<file path="config.mk">
export PLATFORM = ihp-sg13g2
export DESIGN_NAME = sdram_arbiter
export DESIGN_NICKNAME = d
export VERILOG_FILES = /design/src/rtl/sdram_arbiter.sv
export SDC_FILE = /design/constraint.sdc
export NUM_CORES = 1
export LEC_CHECK = 0
export ABC_AREA = 1
export ABC_CLOCK_PERIOD_IN_PS = 1000
export BUFFER_PORTS_ARGS = -buffer_cell sg13g2_buf_2
export CAP_MARGIN = 20
export CORE_MARGIN = 25
export CORE_UTILIZATION = 50
export DETAILED_ROUTE_END_ITERATION = 10
export PLACE_DENSITY = 0.89
export SETUP_SLACK_MARGIN = 0.3
export SLEW_MARGIN = 20
export SYNTH_ARGS = -nofsm -noshare
export SYNTH_HDL_FRONTEND = slang
export SYNTH_SLANG_ARGS = --single-unit
</file>
<file path="constraint.sdc">
create_clock -name i_clk -period 1 [get_ports i_clk]
set_input_delay 0.1 -clock i_clk [delete_from_list [all_inputs] [get_ports i_clk]]
set_output_delay 0.1 -clock i_clk [all_outputs]
set_load 0.01 [all_outputs]
</file>
<file path="src/rtl/sdram_arbiter.sv">
// sdram_arbiter
// Two-port (CPU / DMA) arbiter in front of a single-transaction SDRAM adapter.
// One transaction is in flight at a time. The CPU normally wins arbitration,
// but a waiting DMA request is guaranteed a grant after STARVE_LIMIT
// back-to-back CPU grants. Request inputs are only looked at in IDLE, so a
// requester may drop its request mid-transaction without aborting it.
module sdram_arbiter #(
   parameter int ADDR_WIDTH   = 25,
   parameter int STARVE_LIMIT = 4
) (
   input  logic                  i_clk,
   input  logic                  i_rst_n,

   input  logic                  i_cpu_req,
   input  logic                  i_cpu_rwb,
   input  logic [ADDR_WIDTH-1:0] i_cpu_addr,
   input  logic [7:0]            i_cpu_data,
   output logic [7:0]            o_cpu_data,
   output logic                  o_cpu_done,

   input  logic                  i_dma_req,
   input  logic                  i_dma_rwb,
   input  logic [ADDR_WIDTH-1:0] i_dma_addr,
   input  logic [7:0]            i_dma_data,
   output logic [7:0]            o_dma_data,
   output logic                  o_dma_done,

   output logic                  o_sdr_req,
   output logic                  o_sdr_rwb,
   output logic [ADDR_WIDTH-1:0] o_sdr_addr,
   output logic [7:0]            o_sdr_data,
   input  logic [7:0]            i_sdr_data,
   input  logic                  i_sdr_ack,

   output logic                  o_owner
);

   // Counter wide enough to hold the value STARVE_LIMIT itself.
   localparam int CNT_W = (STARVE_LIMIT < 1) ? 1 : $clog2(STARVE_LIMIT + 1);
   localparam logic [CNT_W-1:0] LIMIT = CNT_W'(STARVE_LIMIT);

   typedef enum logic [1:0] {
      IDLE = 2'd0,
      BUSY = 2'd1,
      DONE = 2'd2
   } state_t;

   state_t                state,      state_nxt;
   logic                  owner,      owner_nxt;
   logic                  rwb,        rwb_nxt;
   logic [ADDR_WIDTH-1:0] addr,       addr_nxt;
   logic [7:0]            wdata,      wdata_nxt;
   logic [7:0]            cpu_rdata,  cpu_rdata_nxt;
   logic [7:0]            dma_rdata,  dma_rdata_nxt;
   logic [CNT_W-1:0]      starve,     starve_nxt;

   // Arbitration, transaction latching and read-data capture.
   always_comb begin
      state_nxt     = state;
      owner_nxt     = owner;
      rwb_nxt       = rwb;
      addr_nxt      = addr;
      wdata_nxt     = wdata;
      cpu_rdata_nxt = cpu_rdata;
      dma_rdata_nxt = dma_rdata;
      starve_nxt    = starve;

      case (state)
         IDLE: begin
            if (i_cpu_req || i_dma_req) begin
               state_nxt = BUSY;
               if (i_dma_req && ((starve == LIMIT) || !i_cpu_req)) begin
                  owner_nxt  = 1'b1;
                  rwb_nxt    = i_dma_rwb;
                  addr_nxt   = i_dma_addr;
                  wdata_nxt  = i_dma_data;
                  starve_nxt = '0;
               end else begin
                  owner_nxt = 1'b0;
                  rwb_nxt   = i_cpu_rwb;
                  addr_nxt  = i_cpu_addr;
                  wdata_nxt = i_cpu_data;
                  if (!i_dma_req) begin
                     starve_nxt = '0;
                  end else if (starve != LIMIT) begin
                     starve_nxt = starve + CNT_W'(1);
                  end
               end
            end
         end
         BUSY: begin
            if (i_sdr_ack) begin
               state_nxt = DONE;
               if (rwb) begin
                  if (owner) begin
                     dma_rdata_nxt = i_sdr_data;
                  end else begin
                     cpu_rdata_nxt = i_sdr_data;
                  end
               end
            end
         end
         DONE: begin
            state_nxt = IDLE;
         end
         default: begin
            state_nxt = IDLE;
         end
      endcase
   end

   // State and datapath registers with synchronous active-low reset.
   always_ff @(posedge i_clk) begin
      if (!i_rst_n) begin
         state     <= IDLE;
         owner     <= 1'b0;
         rwb       <= 1'b0;
         addr      <= '0;
         wdata     <= '0;
         cpu_rdata <= '0;
         dma_rdata <= '0;
         starve    <= '0;
      end else begin
         state     <= state_nxt;
         owner     <= owner_nxt;
         rwb       <= rwb_nxt;
         addr      <= addr_nxt;
         wdata     <= wdata_nxt;
         cpu_rdata <= cpu_rdata_nxt;
         dma_rdata <= dma_rdata_nxt;
         starve    <= starve_nxt;
      end
   end

   assign o_sdr_req  = (state == BUSY);
   assign o_sdr_rwb  = rwb;
   assign o_sdr_addr = addr;
   assign o_sdr_data = wdata;
   assign o_owner    = owner;
   assign o_cpu_data = cpu_rdata;
   assign o_dma_data = dma_rdata;
   assign o_cpu_done = (state == DONE) && !owner;
   assign o_dma_done = (state == DONE) &&  owner;

endmodule

</file>
## Word level (Yosys, flattened, before mapping)

Cells that the tools add are included.
W data, S select, Z words.

| storage, ports and cells | value |
|---|---|
| flip-flop bits (word level) | 56 |
| latch bits | 0 |
| memory bits (writable) | 0 |
| ROM bits | 0 |
| bits of input ports | 81 |
| output and inout bits | 54 |
| word-level logic and storage cells | 40 |
| memories kept | 0 |

| cells by class | value |
|---|---|
| add/sub/neg operators | 1 |
| multipliers | 0 |
| div/mod/pow operators | 0 |
| magnitude comparators | 0 |
| equality and inequality tests | 7 |
| shift-type cells | 0 |
| muxes and demuxes | 10 |
| bitwise logic cells | 1 |
| reductions and logical operators | 13 |

Operators by type and width:

| operator | count |
|---|---|
| $mux W25 | 1 |
| $mux W3 | 3 |
| $mux W8 | 1 |
| $reduce_and A4 Y1 | 2 |
| $mux W2 | 2 |
| $pmux W2 S2 | 1 |
| $reduce_and A2 Y1 | 2 |
| $add A3 B1 Y3 const B | 1 |
| $eq A3 B3 Y1 const B | 1 |
| $logic_and A1 B1 Y1 | 3 |
| $ne A3 B1 Y1 const B | 1 |
| $ne A3 B3 Y1 const B | 1 |
| $reduce_and A3 Y1 | 1 |
| $eq A2 B1 Y1 const B | 1 |
| $eq A2 B2 Y1 const B | 1 |
| $logic_not A1 Y1 | 2 |
| $logic_not A2 Y1 | 1 |
| $logic_or A1 B1 Y1 | 2 |
| $mux W1 | 2 |
| $ne A2 B1 Y1 const B | 1 |
| $ne A2 B2 Y1 const B | 1 |
| $not A1 Y1 | 1 |

## Depth between registers and ports, before layout

Gate-level depths: netlist of run 1.

| logic depth | value |
|---|---|
| depth in word-level cells | 5 |
| depth in mapped cells | 9 |
| gate-level depth less buffers | 8 |

## Least setup slack after synthesis of run 1

OpenSTA, ideal clock, no wires.

| path | value |
|---|---|
| kind | register to register |
| start | register starve[0] |
| end | register addr[10], in the netlist o_sdr_addr[10] |
| setup time | 0.120 ns |
| data arrival time | 0.736 ns |
| slack | 0.145 ns |
| cell stages (with the launch flop) | 8 |
| buffers on the path | 1 |
| clock period less this slack | 0.855 ns |
| path through | dfrbpq_1 > nor2_2 > nand2_2 > a21oi_2 > buf_8 > nand2_2 > nor2b_1 > nor2b_1 |

| between the ends | value |
|---|---|
| word-level cells in the longest chain between the ends | 4 |

RTL lines:

| element | line | text |
|---|---|---|
| start, declared | 55 | `logic [CNT_W-1:0] starve, starve_nxt;` |
| start signal, assigned | 131 | `starve <= starve_nxt;` |
| $eq A3 B3 Y1 | 72 | `if (i_dma_req && ((starve == LIMIT) \|\| !i_cpu_req)) begin` |
| $logic_or A1 B1 Y1 | 72 |  |
| $logic_and A1 B1 Y1 | 72 |  |
| $mux W25 | 72 |  |
| end signal, assigned | 127 | `addr <= addr_nxt;` |
| end, declared | 51 | `logic [ADDR_WIDTH-1:0] addr, addr_nxt;` |

No other way between the ends.
A chain may end at the register's enable or synchronous reset.

## Worst setup path after layout of run 1

| path | value |
|---|---|
| start | register starve[0] |
| end | register addr[16], in the netlist o_sdr_addr[16] |

Same word-level chain as after synthesis.

==> impl_metrics.prom, run 1 <==
# TYPE chip_impl_metric gauge
chip_impl_info{name="run_status",value="complete, no violations"} 1
chip_impl_metric{name="post_route_cells_drive_above_1_share",unit="%"} 45.7
chip_impl_metric{name="finalPower",unit="mW"} 5.33
chip_impl_info{name="cp-end-kind",value="register"} 1
chip_impl_metric{name="synth_top_area_share",unit="%"} 48.8
chip_impl_metric{name="netlist_area",unit="sq mm"} 0.00562
chip_impl_metric{name="clk-insertion-delay-late",unit="ns"} 0.24
chip_impl_metric{name="crit_buf_inv",unit=""} 2
chip_impl_metric{name="gr-total-overflow",unit=""} 0
chip_impl_info{name="worst_hold_startpoint",value="i_sdr_data[6]"} 1
chip_impl_metric{name="fin_skew",unit="ns"} 0.00778
chip_impl_metric{name="drt.antenna.violating_nets",unit=""} 0
chip_impl_info{name="whs_endpoint",value="o_dma_data[6]"} 1
chip_impl_metric{name="drc_errors",unit=""} 0
chip_impl_metric{name="maxCapViolations",unit=""} 0
chip_impl_metric{name="worstRegToRegCells",unit=""} 8
chip_impl_info{name="setup.worst_path.start",value="starve[0]"} 1
chip_impl_info{name="synth_area_leaders",value="dfrbpq_1 49%, nand2_1 11%, nor2b_1 11%"} 1
chip_impl_metric{name="synthToLayoutAreaGrowth",unit="%"} 54.5
chip_impl_info{name="critical_path_class",value="register to register"} 1
chip_impl_metric{name="hold_critical_path_depth",unit=""} 3
chip_impl_metric{name="critPathRequiredTime",unit="ns"} 1.12
chip_impl_metric{name="finalCoreUtilization",unit="%"} 80.9
chip_impl_metric{name="ys_seq_area_share",unit="%"} 48.8
chip_impl_metric{name="tritoncts_num_sinks",unit=""} 56
chip_impl_metric{name="gr-usage-all-layers",unit="%"} 8.32
chip_impl_metric{name="finalWorstPathRequiredPeriod",unit="ns"} 0.941
chip_impl_metric{name="grt_first_pass_wirelength",unit="um"} 22300
chip_impl_metric{name="post_synthesis_cells",unit=""} 403
chip_impl_metric{name="post_drt_via_cell_ratio",unit=""} 5.09
chip_impl_metric{name="worst_ep_arrival_time",unit="ns"} 1.06
chip_impl_metric{name="placement_rows",unit=""} 27
chip_impl_metric{name="maxSlewHeadroom",unit="%"} 90.9
chip_impl_metric{name="fanout_violations",unit=""} 0
chip_impl_metric{name="initial_utilization",unit="%"} 52.4
chip_impl_metric{name="dieHeight",unit="um"} 156
chip_impl_metric{name="slew_worst_pin",unit="ns"} 0.227
chip_impl_info{name="critical-path-top-cell-by-count",value="nand2_2"} 1
chip_impl_info{name="cpLargestDelayFamily",value="simple AND/OR/NAND/NOR gates"} 1
chip_impl_metric{name="detail_route.wirelength",unit="um"} 16000
chip_impl_info{name="hold_path.class",value="input pin to register"} 1
chip_impl_metric{name="synth.avg_cell_area",unit="sq um"} 13.9
chip_impl_metric{name="detailedPlacementHpwl",unit="um"} 11800
chip_impl_info{name="synth_ff_type",value="dfrbpq_1"} 1
chip_impl_metric{name="finalInstanceArea",unit="sq mm"} 0.00868
chip_impl_metric{name="htree_num_levels",unit=""} 3
chip_impl_metric{name="reg2reg_setup_slack",unit="ns"} 0.06
chip_impl_metric{name="place.port_buffers",unit=""} 134
chip_impl_info{name="rsz0062_at_grt",value="yes"} 1
chip_impl_metric{name="numCtsBuffers",unit=""} 9
chip_impl_metric{name="crit_cells",unit=""} 8
chip_impl_info{name="critical-path-slowest-cell",value="dfrbpq_1"} 1
chip_impl_metric{name="initial_antenna_violation_count",unit=""} 0
chip_impl_info{name="cts_root_buf",value="buf_4"} 1
chip_impl_info{name="startpoint_type",value="register"} 1
chip_impl_metric{name="reg_clk_slew_reported_paths",unit="ns"} 0.06
chip_impl_metric{name="cp_max_fo",unit=""} 8
chip_impl_info{name="most_numerous_cell_types_in_the_synthesized_netlist",value="88 x nand2_1, 68 x nor2b_1, 56 x dfrbpq_1"} 1
chip_impl_metric{name="die-width",unit="um"} 156
chip_impl_info{name="r2r_end",value="o_sdr_addr[16]"} 1
chip_impl_metric{name="timing.final.hold_violations",unit=""} 0
chip_impl_metric{name="yosysUniqueCellTypes",unit=""} 21
chip_impl_info{name="synth.most_common_cell",value="nand2_1"} 1
chip_impl_info{name="synth_top_cell_by_area",value="dfrbpq_1"} 1
chip_impl_metric{name="timing.final.crit_share",unit="%"} 94.1
chip_impl_metric{name="drt_iter0_markers",unit=""} 215
chip_impl_metric{name="synth.ff_latch_count",unit=""} 56
chip_impl_metric{name="gp_congestion",unit=""} 0.574
chip_impl_metric{name="nWellTaps",unit=""} 0
chip_impl_metric{name="drtPass1Iterations",unit=""} 4
chip_impl_metric{name="synth-warning-count",unit=""} 1
chip_impl_metric{name="grt_max_degree",unit=""} 9
chip_impl_metric{name="slew_viol_final",unit=""} 0
chip_impl_metric{name="wl_per_cell",unit="um"} 24.7
chip_impl_info{name="crit-reg2reg-launch",value="starve[0]"} 1
chip_impl_metric{name="core_region_area",unit="sq mm"} 0.0107
chip_impl_metric{name="antenna_cells",unit=""} 0
chip_impl_metric{name="ioPinCount",unit=""} 135
chip_impl_metric{name="post_dp_cell_area",unit="sq mm"} 0.00746
chip_impl_info{name="grt_most_used_layer",value="Metal2"} 1
chip_impl_metric{name="grtUsagemetal2",unit="%"} 22.8
chip_impl_metric{name="nNetsFinal",unit=""} 725
chip_impl_info{name="cts_tree",value="done"} 1
chip_impl_metric{name="max_stage_delay",unit="ns"} 0.20
chip_impl_metric{name="filler_cell_count",unit=""} 401
chip_impl_metric{name="global_route.usage.metal3",unit="%"} 11.7
chip_impl_info{name="path_cells",value="nor2_2 -> nand2_2 -> a21oi_2 -> buf_8 -> buf_16 -> nand2_2 -> nor2b_2 -> nor2b_1"} 1
chip_impl_metric{name="achievable_frequency",unit="GHz"} 1.06
chip_impl_metric{name="grt_pass1_vias",unit=""} 3240
chip_impl_metric{name="dr_total_vias",unit=""} 3301
chip_impl_metric{name="clock_tree.buffer_depth",unit=""} 2
chip_impl_metric{name="dieArea",unit="sq mm"} 0.0243
chip_impl_metric{name="peak_vdd_ir",unit="mV"} 6.24
chip_impl_metric{name="use_metal4",unit="%"} 0.132
chip_impl_metric{name="finalSetupViolations",unit=""} 0
chip_impl_metric{name="p_per_area",unit="mW/mm^2"} 614
chip_impl_metric{name="total_leakage_power",unit="nW"} 210
==> cell type report <==
type / count / area (sq um) / share of cell area, %
clock buffers: 15 / 174 / 2.01
inverters: 45 / 274 / 3.16
multi-input cells: 282 / 2740 / 31.6
flip-flops and latches: 56 / 2750 / 31.7
tie cells: 56 / 406 / 4.68
repair buffers: 194 / 2330 / 26.9
==> sequential cells by signal, summed over array words and instances (netlist names) <==
register / cells
o_owner: 1
o_cpu_data: 8
o_sdr_data: 8
state: 2
o_sdr_addr: 25
o_dma_data: 8
o_sdr_rwb: 1
starve: 3
==> placed cells by master, fill, tap and decap left out <==
cell type and count:
dfrbpq_2 4, nor2b_2 6, nor2b_1 62, nand2_2 53
dfrbpq_1 52, buf_16 8, nand2_1 59, xnor2_1 1
a21oi_1 26, buf_8 21, nor2_2 19, buf_4 12
nor2_1 18, nand2b_1 1, inv_8 1, o21ai_1 4
nor3_2 14, buf_1 27, inv_1 39, inv_4 2
buf_2 141, a21oi_2 12, inv_2 3, tiehi 56
nor3_1 7
==> power by group <==
part,switching [mW],internal (mW)
sequential,0.0603,3.23
clock,0.503,0.400
combinational,0.539,0.596
total,1.10,4.22
==> metrics by stage <==
stage	cells	setup TNS, ns	hold slack, ns	setup slack, ns
finish	648	0	0.0568	0.0588
global route	648	-0.102	0.0287	-0.0260
CTS	644	0	0.0222	0.0730
detailed placement	612	0	0.281	0.00814
global placement	612	0	0.277	0.0387
floorplan	458	0	0.187	0.145
==> cells by family (layout without fill, tap and decap cells) <==
logic type | count (synthesis) | in the layout | share of synthesized area [%]
AND/OR/NAND/NOR | 239 | 239 | 35.6
buffers and inverters | 64 | 254 | 8.30
flip-flops | 56 | 56 | 48.8
AO/OA/AOI/OAI | 42 | 42 | 6.88
other | 1 | 56 | 0.129
XOR/XNOR | 1 | 1 | 0.258
==> tightest hold or removal path: stages <==
cell and delay (ns):
buf_2 0.07, nor2_2 0.05, nor3_1 0.04
==> what timing repair did <==
item,CTS,global route
hold endpoints to repair,0,0
setup buffers,17,4
gates resized for setup,88,52
cloned,0,0
pin swaps,10,5
setup endpoints to repair,58,59
hold buffers,0,0
==> worst max-delay path by stage <==
| stage | endpoint | slack [ns] |
|---|---|---|
| CTS | o_sdr_addr[21] | 0.07 |
| global route | o_sdr_addr[22] | -0.03 |
| global placement | o_sdr_addr[9] | 0.04 |
| finish | o_sdr_addr[16] | 0.06 |
| detailed placement | o_sdr_addr[19] | 0.008 |
| floorplan | o_sdr_addr[10] | 0.14 |
==> per-layer routing <==
| metal | share of wire, % | vias to the layer above | wire (um) |
|---|---|---|---|
| Metal1 | - | 1705 | - |
| Metal3 | 39 | 136 | 6190 |
| Metal2 | 56 | 1460 | 8970 |
| Metal4 | 5.3 | 0 | 846 |
| Metal5 | 0 | - | 0 |
(Power assumes the default switching activity.)
==> run 2: changes to the inputs <==
--- a/config.mk
+++ b/config.mk
@@ -12,6 +12,7 @@
 export CORE_MARGIN = 25
 export CORE_UTILIZATION = 50
 export DETAILED_ROUTE_END_ITERATION = 10
+export HOLD_SLACK_MARGIN = 0.15
 export PLACE_DENSITY = 0.89
 export SETUP_SLACK_MARGIN = 0.3
 export SLEW_MARGIN = 20
==> impl_metrics.prom, run 2 (synthesis gave the netlist of run 1 again) <==
# TYPE chip_impl_metric gauge
chip_impl_info{name="run_status",value="complete, but fails checks"} 1
chip_impl_info{name="failed_checks",value="setup timing"} 1
chip_impl_info{name="layout.cells.most_common",value="buf_2"} 1
chip_impl_metric{name="post_drt_via_cell_ratio",unit=""} 6.37
chip_impl_metric{name="numCtsBuffers",unit=""} 9
chip_impl_metric{name="clock_tree.buffer_depth",unit=""} 2
chip_impl_metric{name="slew_viol_final",unit=""} 0
chip_impl_metric{name="placement_rows",unit=""} 27
chip_impl_metric{name="grt_pass1_vias",unit=""} 3904
chip_impl_metric{name="worstRegToRegCells",unit=""} 10
chip_impl_metric{name="drc_errors",unit=""} 0
chip_impl_metric{name="seq_area",unit="sq mm"} 0.00277
chip_impl_metric{name="dieArea",unit="sq mm"} 0.0243
chip_impl_metric{name="reg2reg_setup_slack",unit="ns"} -0.11
chip_impl_metric{name="dr_total_vias",unit=""} 4649
chip_impl_info{name="cp-end-kind",value="register"} 1
chip_impl_metric{name="peak_vdd_ir",unit="mV"} 9.41
chip_impl_metric{name="post_route_cells_drive_above_1_share",unit="%"} 48.4
chip_impl_metric{name="crit_buf_inv",unit=""} 2
chip_impl_metric{name="p_per_area",unit="mW/mm^2"} 568
chip_impl_metric{name="hold_critical_path_depth",unit=""} 5
chip_impl_info{name="cpLargestDelayFamily",value="simple AND/OR/NAND/NOR gates"} 1
chip_impl_info{name="critical-path-slowest-cell",value="dfrbpq_2"} 1
chip_impl_metric{name="htree_num_levels",unit=""} 3
chip_impl_metric{name="slew_worst_pin",unit="ns"} 0.271
chip_impl_metric{name="achievable_frequency",unit="GHz"} 0.904
chip_impl_metric{name="multi_input_gate_area",unit="sq mm"} 0.00292
chip_impl_info{name="startpoint_type",value="register"} 1
chip_impl_metric{name="dieHeight",unit="um"} 156
chip_impl_metric{name="die-width",unit="um"} 156
chip_impl_info{name="cts_tree",value="done"} 1
chip_impl_metric{name="nWellTaps",unit=""} 0
chip_impl_metric{name="reg_clk_slew_reported_paths",unit="ns"} 0.06
chip_impl_metric{name="maxSlewHeadroom",unit="%"} 89.2
chip_impl_metric{name="finish.cell_count_without_fillers",unit=""} 730
chip_impl_info{name="critical-path-top-cell-by-count",value="nand2_2"} 1
chip_impl_info{name="cts_root_buf",value="buf_4"} 1
chip_impl_info{name="r2r_end",value="o_sdr_addr[12]"} 1
chip_impl_metric{name="gr-total-overflow",unit=""} 0
chip_impl_metric{name="critPathRequiredTime",unit="ns"} 1.13
chip_impl_metric{name="drtPass1Iterations",unit=""} 5
chip_impl_metric{name="clk-insertion-delay-late",unit="ns"} 0.25
chip_impl_metric{name="timing.final.ws_setup",unit="ns"} -0.106
chip_impl_info{name="rsz0062_at_grt",value="yes"} 1
chip_impl_metric{name="total_leakage_power",unit="nW"} 175
chip_impl_metric{name="finalCoreUtilization",unit="%"} 95.5
chip_impl_metric{name="route.metal4.wl",unit="um"} 4890
chip_impl_metric{name="dp_cells",unit=""} 612
chip_impl_info{name="critical_path_class",value="register to register"} 1
chip_impl_info{name="hold_path.class",value="input pin to register"} 1
chip_impl_metric{name="initial_antenna_violation_count",unit=""} 0
chip_impl_metric{name="finalWorstPathRequiredPeriod",unit="ns"} 1.11
chip_impl_metric{name="finalSetupViolations",unit=""} 30
chip_impl_metric{name="place.port_buffers",unit=""} 134
chip_impl_metric{name="drt.antenna.violating_nets",unit=""} 0
chip_impl_info{name="crit-reg2reg-launch",value="starve[1]"} 1
chip_impl_metric{name="gp_congestion",unit=""} 0.574
chip_impl_info{name="setup.worst_path.start",value="starve[1]"} 1
chip_impl_metric{name="synthToLayoutAreaGrowth",unit="%"} 82.2
chip_impl_metric{name="gr-usage-all-layers",unit="%"} 11.6
chip_impl_metric{name="routed-wl-metal3",unit="um"} 9140
chip_impl_metric{name="timing.final.crit_share",unit="%"} 111
chip_impl_metric{name="filler_cell_count",unit=""} 170
chip_impl_info{name="maxUsedRoutingLayer",value="Metal5"} 1
chip_impl_metric{name="fin_skew",unit="ns"} 0.0157
chip_impl_info{name="worst_hold_startpoint",value="i_dma_req"} 1
chip_impl_metric{name="detailedPlacementHpwl",unit="um"} 11800
chip_impl_metric{name="cp_max_fo",unit=""} 8
chip_impl_metric{name="grt_first_pass_wirelength",unit="um"} 30100
chip_impl_metric{name="initial_utilization",unit="%"} 52.4
chip_impl_metric{name="timing.final.hold_violations",unit=""} 0
chip_impl_metric{name="antenna_cells",unit=""} 0
chip_impl_metric{name="nNetsFinal",unit=""} 807
chip_impl_metric{name="detail_route.wirelength",unit="um"} 26900
chip_impl_metric{name="fanout_violations",unit=""} 0
chip_impl_metric{name="ioPinCount",unit=""} 135
chip_impl_metric{name="preCtsSetupSlack",unit="ns"} 0.00814
chip_impl_metric{name="maxCapViolations",unit=""} 0
chip_impl_info{name="final_cell_mix",value="141 x buf_2, 78 x dlygate4sd3_1, 72 x nand2_2"} 1
chip_impl_metric{name="wl_per_cell",unit="um"} 36.8
chip_impl_metric{name="tritoncts_num_sinks",unit=""} 56
chip_impl_metric{name="max_stage_delay",unit="ns"} 0.21
chip_impl_metric{name="grt_max_degree",unit=""} 9
chip_impl_metric{name="fin_hold_ws",unit="ns"} 0.202
chip_impl_metric{name="route.layer.metal2.wl",unit="um"} 12800
chip_impl_metric{name="worst_ep_arrival_time",unit="ns"} 1.24
chip_impl_metric{name="largest_reg_flops",unit=""} 25
chip_impl_info{name="whs_endpoint",value="starve[0]"} 1
chip_impl_info{name="path_cells",value="nor2_2 -> nand2_2 -> nand2_2 -> nand2_2 -> buf_8 -> buf_16 -> nand2_1 -> nand2_1 -> nor2b_1 -> nor2b_1"} 1
chip_impl_metric{name="core_region_area",unit="sq mm"} 0.0107
chip_impl_metric{name="finalPower",unit="mW"} 5.82
chip_impl_metric{name="drt_iter0_markers",unit=""} 570
[run 2: worst max-delay path by stage]
stage                endpoint  slack (ns)  cells after the start
2_1_floorplan  o_sdr_addr[10]        0.14                      7
3_3_place_gp    o_sdr_addr[9]        0.04                     10
3_5_place_dp   o_sdr_addr[19]       0.008                      8
4_1_cts        o_sdr_addr[21]        0.07                      8
5_1_grt        o_sdr_addr[16]       -0.17                     10
6_report       o_sdr_addr[12]       -0.11                     10
[run 2: tightest hold or removal path, delay by kind of cell]
| kind | cells | cell delay (ns) |
|---|---|---|
| simple gates | 2 | 0.12 |
| buf+inv | 2 | 0.14 |
| compound gates | 1 | 0.06 |
[run 2: metal layers]
layer | global-route usage, % | up-vias
Metal2 | 32.9 | 2209
Metal4 | 2.27 | 14
Metal5 | 0 | -
Metal1 | - | 1867
Metal3 | 13.7 | 559
[run 2: what timing repair did]
| item | CTS | global route |
|---|---|---|
| hold buffers | 78 | 0 |
| pin swaps | 10 | 13 |
| gates resized for setup | 88 | 113 |
| setup endpoints to repair | 58 | 66 |
| setup buffers | 17 | 8 |
| endpoints found under the hold margin | 55 | 0 |
[run 2: area by class of cell]
cell class | instances | share of cell area, %
Timing Repair Buffer | 276 | 36.0
Multi-Input combinational cell | 282 | 28.5
Sequential cell | 56 | 27.0
Tie cell | 56 | 3.97
Inverter | 45 | 2.83
Clock buffer | 15 | 1.70
[run 2: where the power goes]
part           total (mW)  internal (mW)  switching (mW)
clock network       0.976          0.401           0.575
logic                1.52          0.777           0.747
registers            3.31           3.23          0.0828
total                5.82           4.41            1.40
[run 2: through the flow]
stage / TNS, ns / area [sq um]
final: -1.33 / 10200
after global routing: -2.53 / 10200
after CTS: 0 / 9580
after detailed placement: 0 / 7460
after global placement: 0 / 7460
after floorplan: 0 / 6100
==> run 3: changes to the inputs <==
--- a/config.mk
+++ b/config.mk
@@ -11,9 +11,12 @@
 export CAP_MARGIN = 20
 export CORE_MARGIN = 25
 export CORE_UTILIZATION = 50
+export CTS_BUF_LIST = sg13g2_buf_2 sg13g2_buf_4 sg13g2_buf_8
 export DETAILED_ROUTE_END_ITERATION = 10
+export GPL_ROUTABILITY_DRIVEN = 1
 export HOLD_SLACK_MARGIN = 0.15
 export PLACE_DENSITY = 0.89
+export REMOVE_ABC_BUFFERS = 1
 export SETUP_SLACK_MARGIN = 0.3
 export SLEW_MARGIN = 20
 export SYNTH_ARGS = -nofsm -noshare
==> impl_metrics.prom, run 3 (synthesis gave the netlist of run 1 again) <==
# TYPE chip_impl_metric gauge
chip_impl_info{name="run_status",value="complete, but fails checks"} 1
chip_impl_info{name="failed_checks",value="setup timing"} 1
chip_impl_info{name="layout.cells.most_common",value="buf_2"} 1
chip_impl_metric{name="drtPass1Iterations",unit=""} 5
chip_impl_metric{name="ioPinCount",unit=""} 135
chip_impl_metric{name="initial_antenna_violation_count",unit=""} 0
chip_impl_metric{name="htree_num_levels",unit=""} 3
chip_impl_metric{name="gr-total-overflow",unit=""} 0
chip_impl_metric{name="gp_congestion",unit=""} 0.568
chip_impl_metric{name="worst_ep_arrival_time",unit="ns"} 1.24
chip_impl_info{name="critical-path-slowest-cell",value="dfrbpq_2"} 1
chip_impl_info{name="startpoint_type",value="register"} 1
chip_impl_metric{name="finish.cell_count_without_fillers",unit=""} 734
chip_impl_metric{name="sw_ratio",unit="%"} 24.0
chip_impl_metric{name="clk-insertion-delay-late",unit="ns"} 0.24
chip_impl_metric{name="tritoncts_num_sinks",unit=""} 56
chip_impl_metric{name="finalCoreUtilization",unit="%"} 96.9
chip_impl_metric{name="dp_cells",unit=""} 612
chip_impl_metric{name="fin_hold_ws",unit="ns"} 0.186
chip_impl_metric{name="timing.setup.tns",unit="ns"} -2.68
chip_impl_metric{name="antenna_cells",unit=""} 0
chip_impl_metric{name="clock_tree.buffer_depth",unit=""} 2
chip_impl_metric{name="drt_iter0_markers",unit=""} 639
chip_impl_metric{name="slew_viol_final",unit=""} 0
chip_impl_metric{name="reg2reg_setup_slack",unit="ns"} -0.14
chip_impl_metric{name="post_drt_via_cell_ratio",unit=""} 6.32
chip_impl_info{name="critical_path_class",value="register to register"} 1
chip_impl_metric{name="place.port_buffers",unit=""} 134
chip_impl_metric{name="reg_clk_slew_reported_paths",unit="ns"} 0.06
chip_impl_metric{name="grt_pass1_vias",unit=""} 3995
chip_impl_metric{name="combPwrFrac",unit="%"} 27.6
chip_impl_metric{name="numCtsBuffers",unit=""} 9
chip_impl_metric{name="total_leakage_power",unit="nW"} 174
chip_impl_info{name="crit-reg2reg-launch",value="state[1]"} 1
chip_impl_metric{name="timing.final.hold_violations",unit=""} 0
chip_impl_metric{name="finalInstanceArea",unit="sq mm"} 0.0104
chip_impl_metric{name="gr-usage-all-layers",unit="%"} 11.3
chip_impl_metric{name="cp_max_fo",unit=""} 6
chip_impl_metric{name="slew_worst_pin",unit="ns"} 0.279
chip_impl_info{name="cts_root_buf",value="buf_4"} 1
chip_impl_metric{name="finalSetupViolations",unit=""} 52
chip_impl_metric{name="seq_power_share",unit="%"} 57.5
chip_impl_metric{name="share_clk_of_total_power",unit="%"} 14.9
chip_impl_metric{name="maxSlewHeadroom",unit="%"} 88.9
chip_impl_metric{name="maxCapViolations",unit=""} 0
chip_impl_info{name="rsz0062_at_grt",value="yes"} 1
chip_impl_metric{name="drt.antenna.violating_nets",unit=""} 0
chip_impl_info{name="path_cells",value="nor2_2 -> o21ai_1 -> buf_2 -> buf_1 -> nor3_2 -> xnor2_1 -> nor2_1"} 1
chip_impl_metric{name="synthToLayoutAreaGrowth",unit="%"} 84.9
chip_impl_metric{name="nNetsFinal",unit=""} 817
chip_impl_info{name="cp-end-kind",value="register"} 1
chip_impl_metric{name="p_per_area",unit="mW/mm^2"} 555
chip_impl_metric{name="nWellTaps",unit=""} 0
chip_impl_info{name="setup.worst_path.start",value="state[1]"} 1
chip_impl_info{name="hold_path.class",value="input pin to register"} 1
chip_impl_metric{name="detailedPlacementHpwl",unit="um"} 12200
chip_impl_metric{name="peak_vdd_ir",unit="mV"} 6.63
chip_impl_metric{name="max_stage_delay",unit="ns"} 0.22
chip_impl_metric{name="core_region_area",unit="sq mm"} 0.0107
chip_impl_info{name="worst_hold_startpoint",value="i_cpu_addr[14]"} 1
chip_impl_metric{name="timing.final.ws_setup",unit="ns"} -0.140
chip_impl_metric{name="dieArea",unit="sq mm"} 0.0243
chip_impl_metric{name="wl_per_cell",unit="um"} 36.6
chip_impl_info{name="cpLargestDelayFamily",value="simple AND/OR/NAND/NOR gates"} 1
chip_impl_metric{name="drc_errors",unit=""} 0
chip_impl_metric{name="post_dp_cell_area",unit="sq mm"} 0.00743
chip_impl_metric{name="dr_total_vias",unit=""} 4639
chip_impl_metric{name="post_route_cells_drive_above_1_share",unit="%"} 52.2
chip_impl_metric{name="crit_buf_inv",unit=""} 2
chip_impl_metric{name="detail_route.wirelength",unit="um"} 26800
chip_impl_metric{name="grt_max_degree",unit=""} 9
chip_impl_metric{name="die-width",unit="um"} 156
chip_impl_metric{name="finalWorstPathRequiredPeriod",unit="ns"} 1.14
chip_impl_metric{name="fin_skew",unit="ns"} 0.0174
chip_impl_metric{name="grt_first_pass_wirelength",unit="um"} 29900
chip_impl_metric{name="timing.final.crit_share",unit="%"} 114
chip_impl_info{name="cts_tree",value="done"} 1
chip_impl_info{name="final_cell_mix",value="151 x buf_2, 83 x nand2_2, 76 x dlygate4sd3_1"} 1
chip_impl_metric{name="largest_reg_flops",unit=""} 25
chip_impl_metric{name="critPathRequiredTime",unit="ns"} 1.10
chip_impl_metric{name="fanout_violations",unit=""} 0
chip_impl_metric{name="placement_rows",unit=""} 27
chip_impl_metric{name="initial_utilization",unit="%"} 52.4
chip_impl_metric{name="p_int",unit="mW"} 4.38
chip_impl_metric{name="dieHeight",unit="um"} 156
chip_impl_metric{name="p_switching",unit="mW"} 1.39
chip_impl_metric{name="achievable_frequency",unit="GHz"} 0.877
-- run 3: per-layer routing --
| metal | vias up | GRT usage, % | routed length, um |
|---|---|---|---|
| Metal3 | 548 | 15.0 | 10100 |
| Metal4 | 11 | 1.44 | 4310 |
| Metal1 | 1878 | - | - |
| Metal5 | - | 0 | 47 |
| Metal2 | 2202 | 30.9 | 12400 |
-- run 3: stage by stage --
step	total power, mW	worst slack [ns]
6_report	5.77	-0.140
2_1_floorplan	3.73	-0.930
5_1_grt	5.91	-0.180
3_3_place_gp	4.13	0.0225
4_1_cts	5.23	0.0581
3_5_place_dp	4.17	-0.0251
-- run 3: layout make-up --
type,count,area (sq um)
fill,127,337
sequential,56,2750
multi-input combinational,282,3020
clock buffer,9,131
tie,56,406
timing repair buffer,286,3800
inverter,45,285
-- run 3: tightest hold or removal path, delay by kind of cell --
family	cells	cell delay, ns
buffers and inverters	1	0.06
and+or+nand+nor	4	0.20
-- run 3: worst paths after layout --
path         cells past startpoint              to
max                              7       starve[2]
min                              5  o_sdr_addr[14]
max reg2reg                      7       starve[2]
min reg2reg                      2   o_cpu_data[5]
-- run 3: what timing repair did --
item / 4_1_cts / 5_1_grt
setup buffers: 19 / 18
endpoints found under the hold margin: 54 / 1
pin swaps: 17 / 15
setup endpoints to repair: 59 / 61
gates resized for setup: 107 / 129
hold buffers: 75 / 1
-- run 3: power by group through the flow --
stage               sequential, mW  clock (mW)  combinational, mW
CTS                           3.29       0.798               1.14
floorplan                     3.35           0              0.383
global route                  3.31       0.932               1.66
detailed placement            3.33           0              0.838
finish                        3.31       0.862               1.59
global placement              3.32           0              0.812
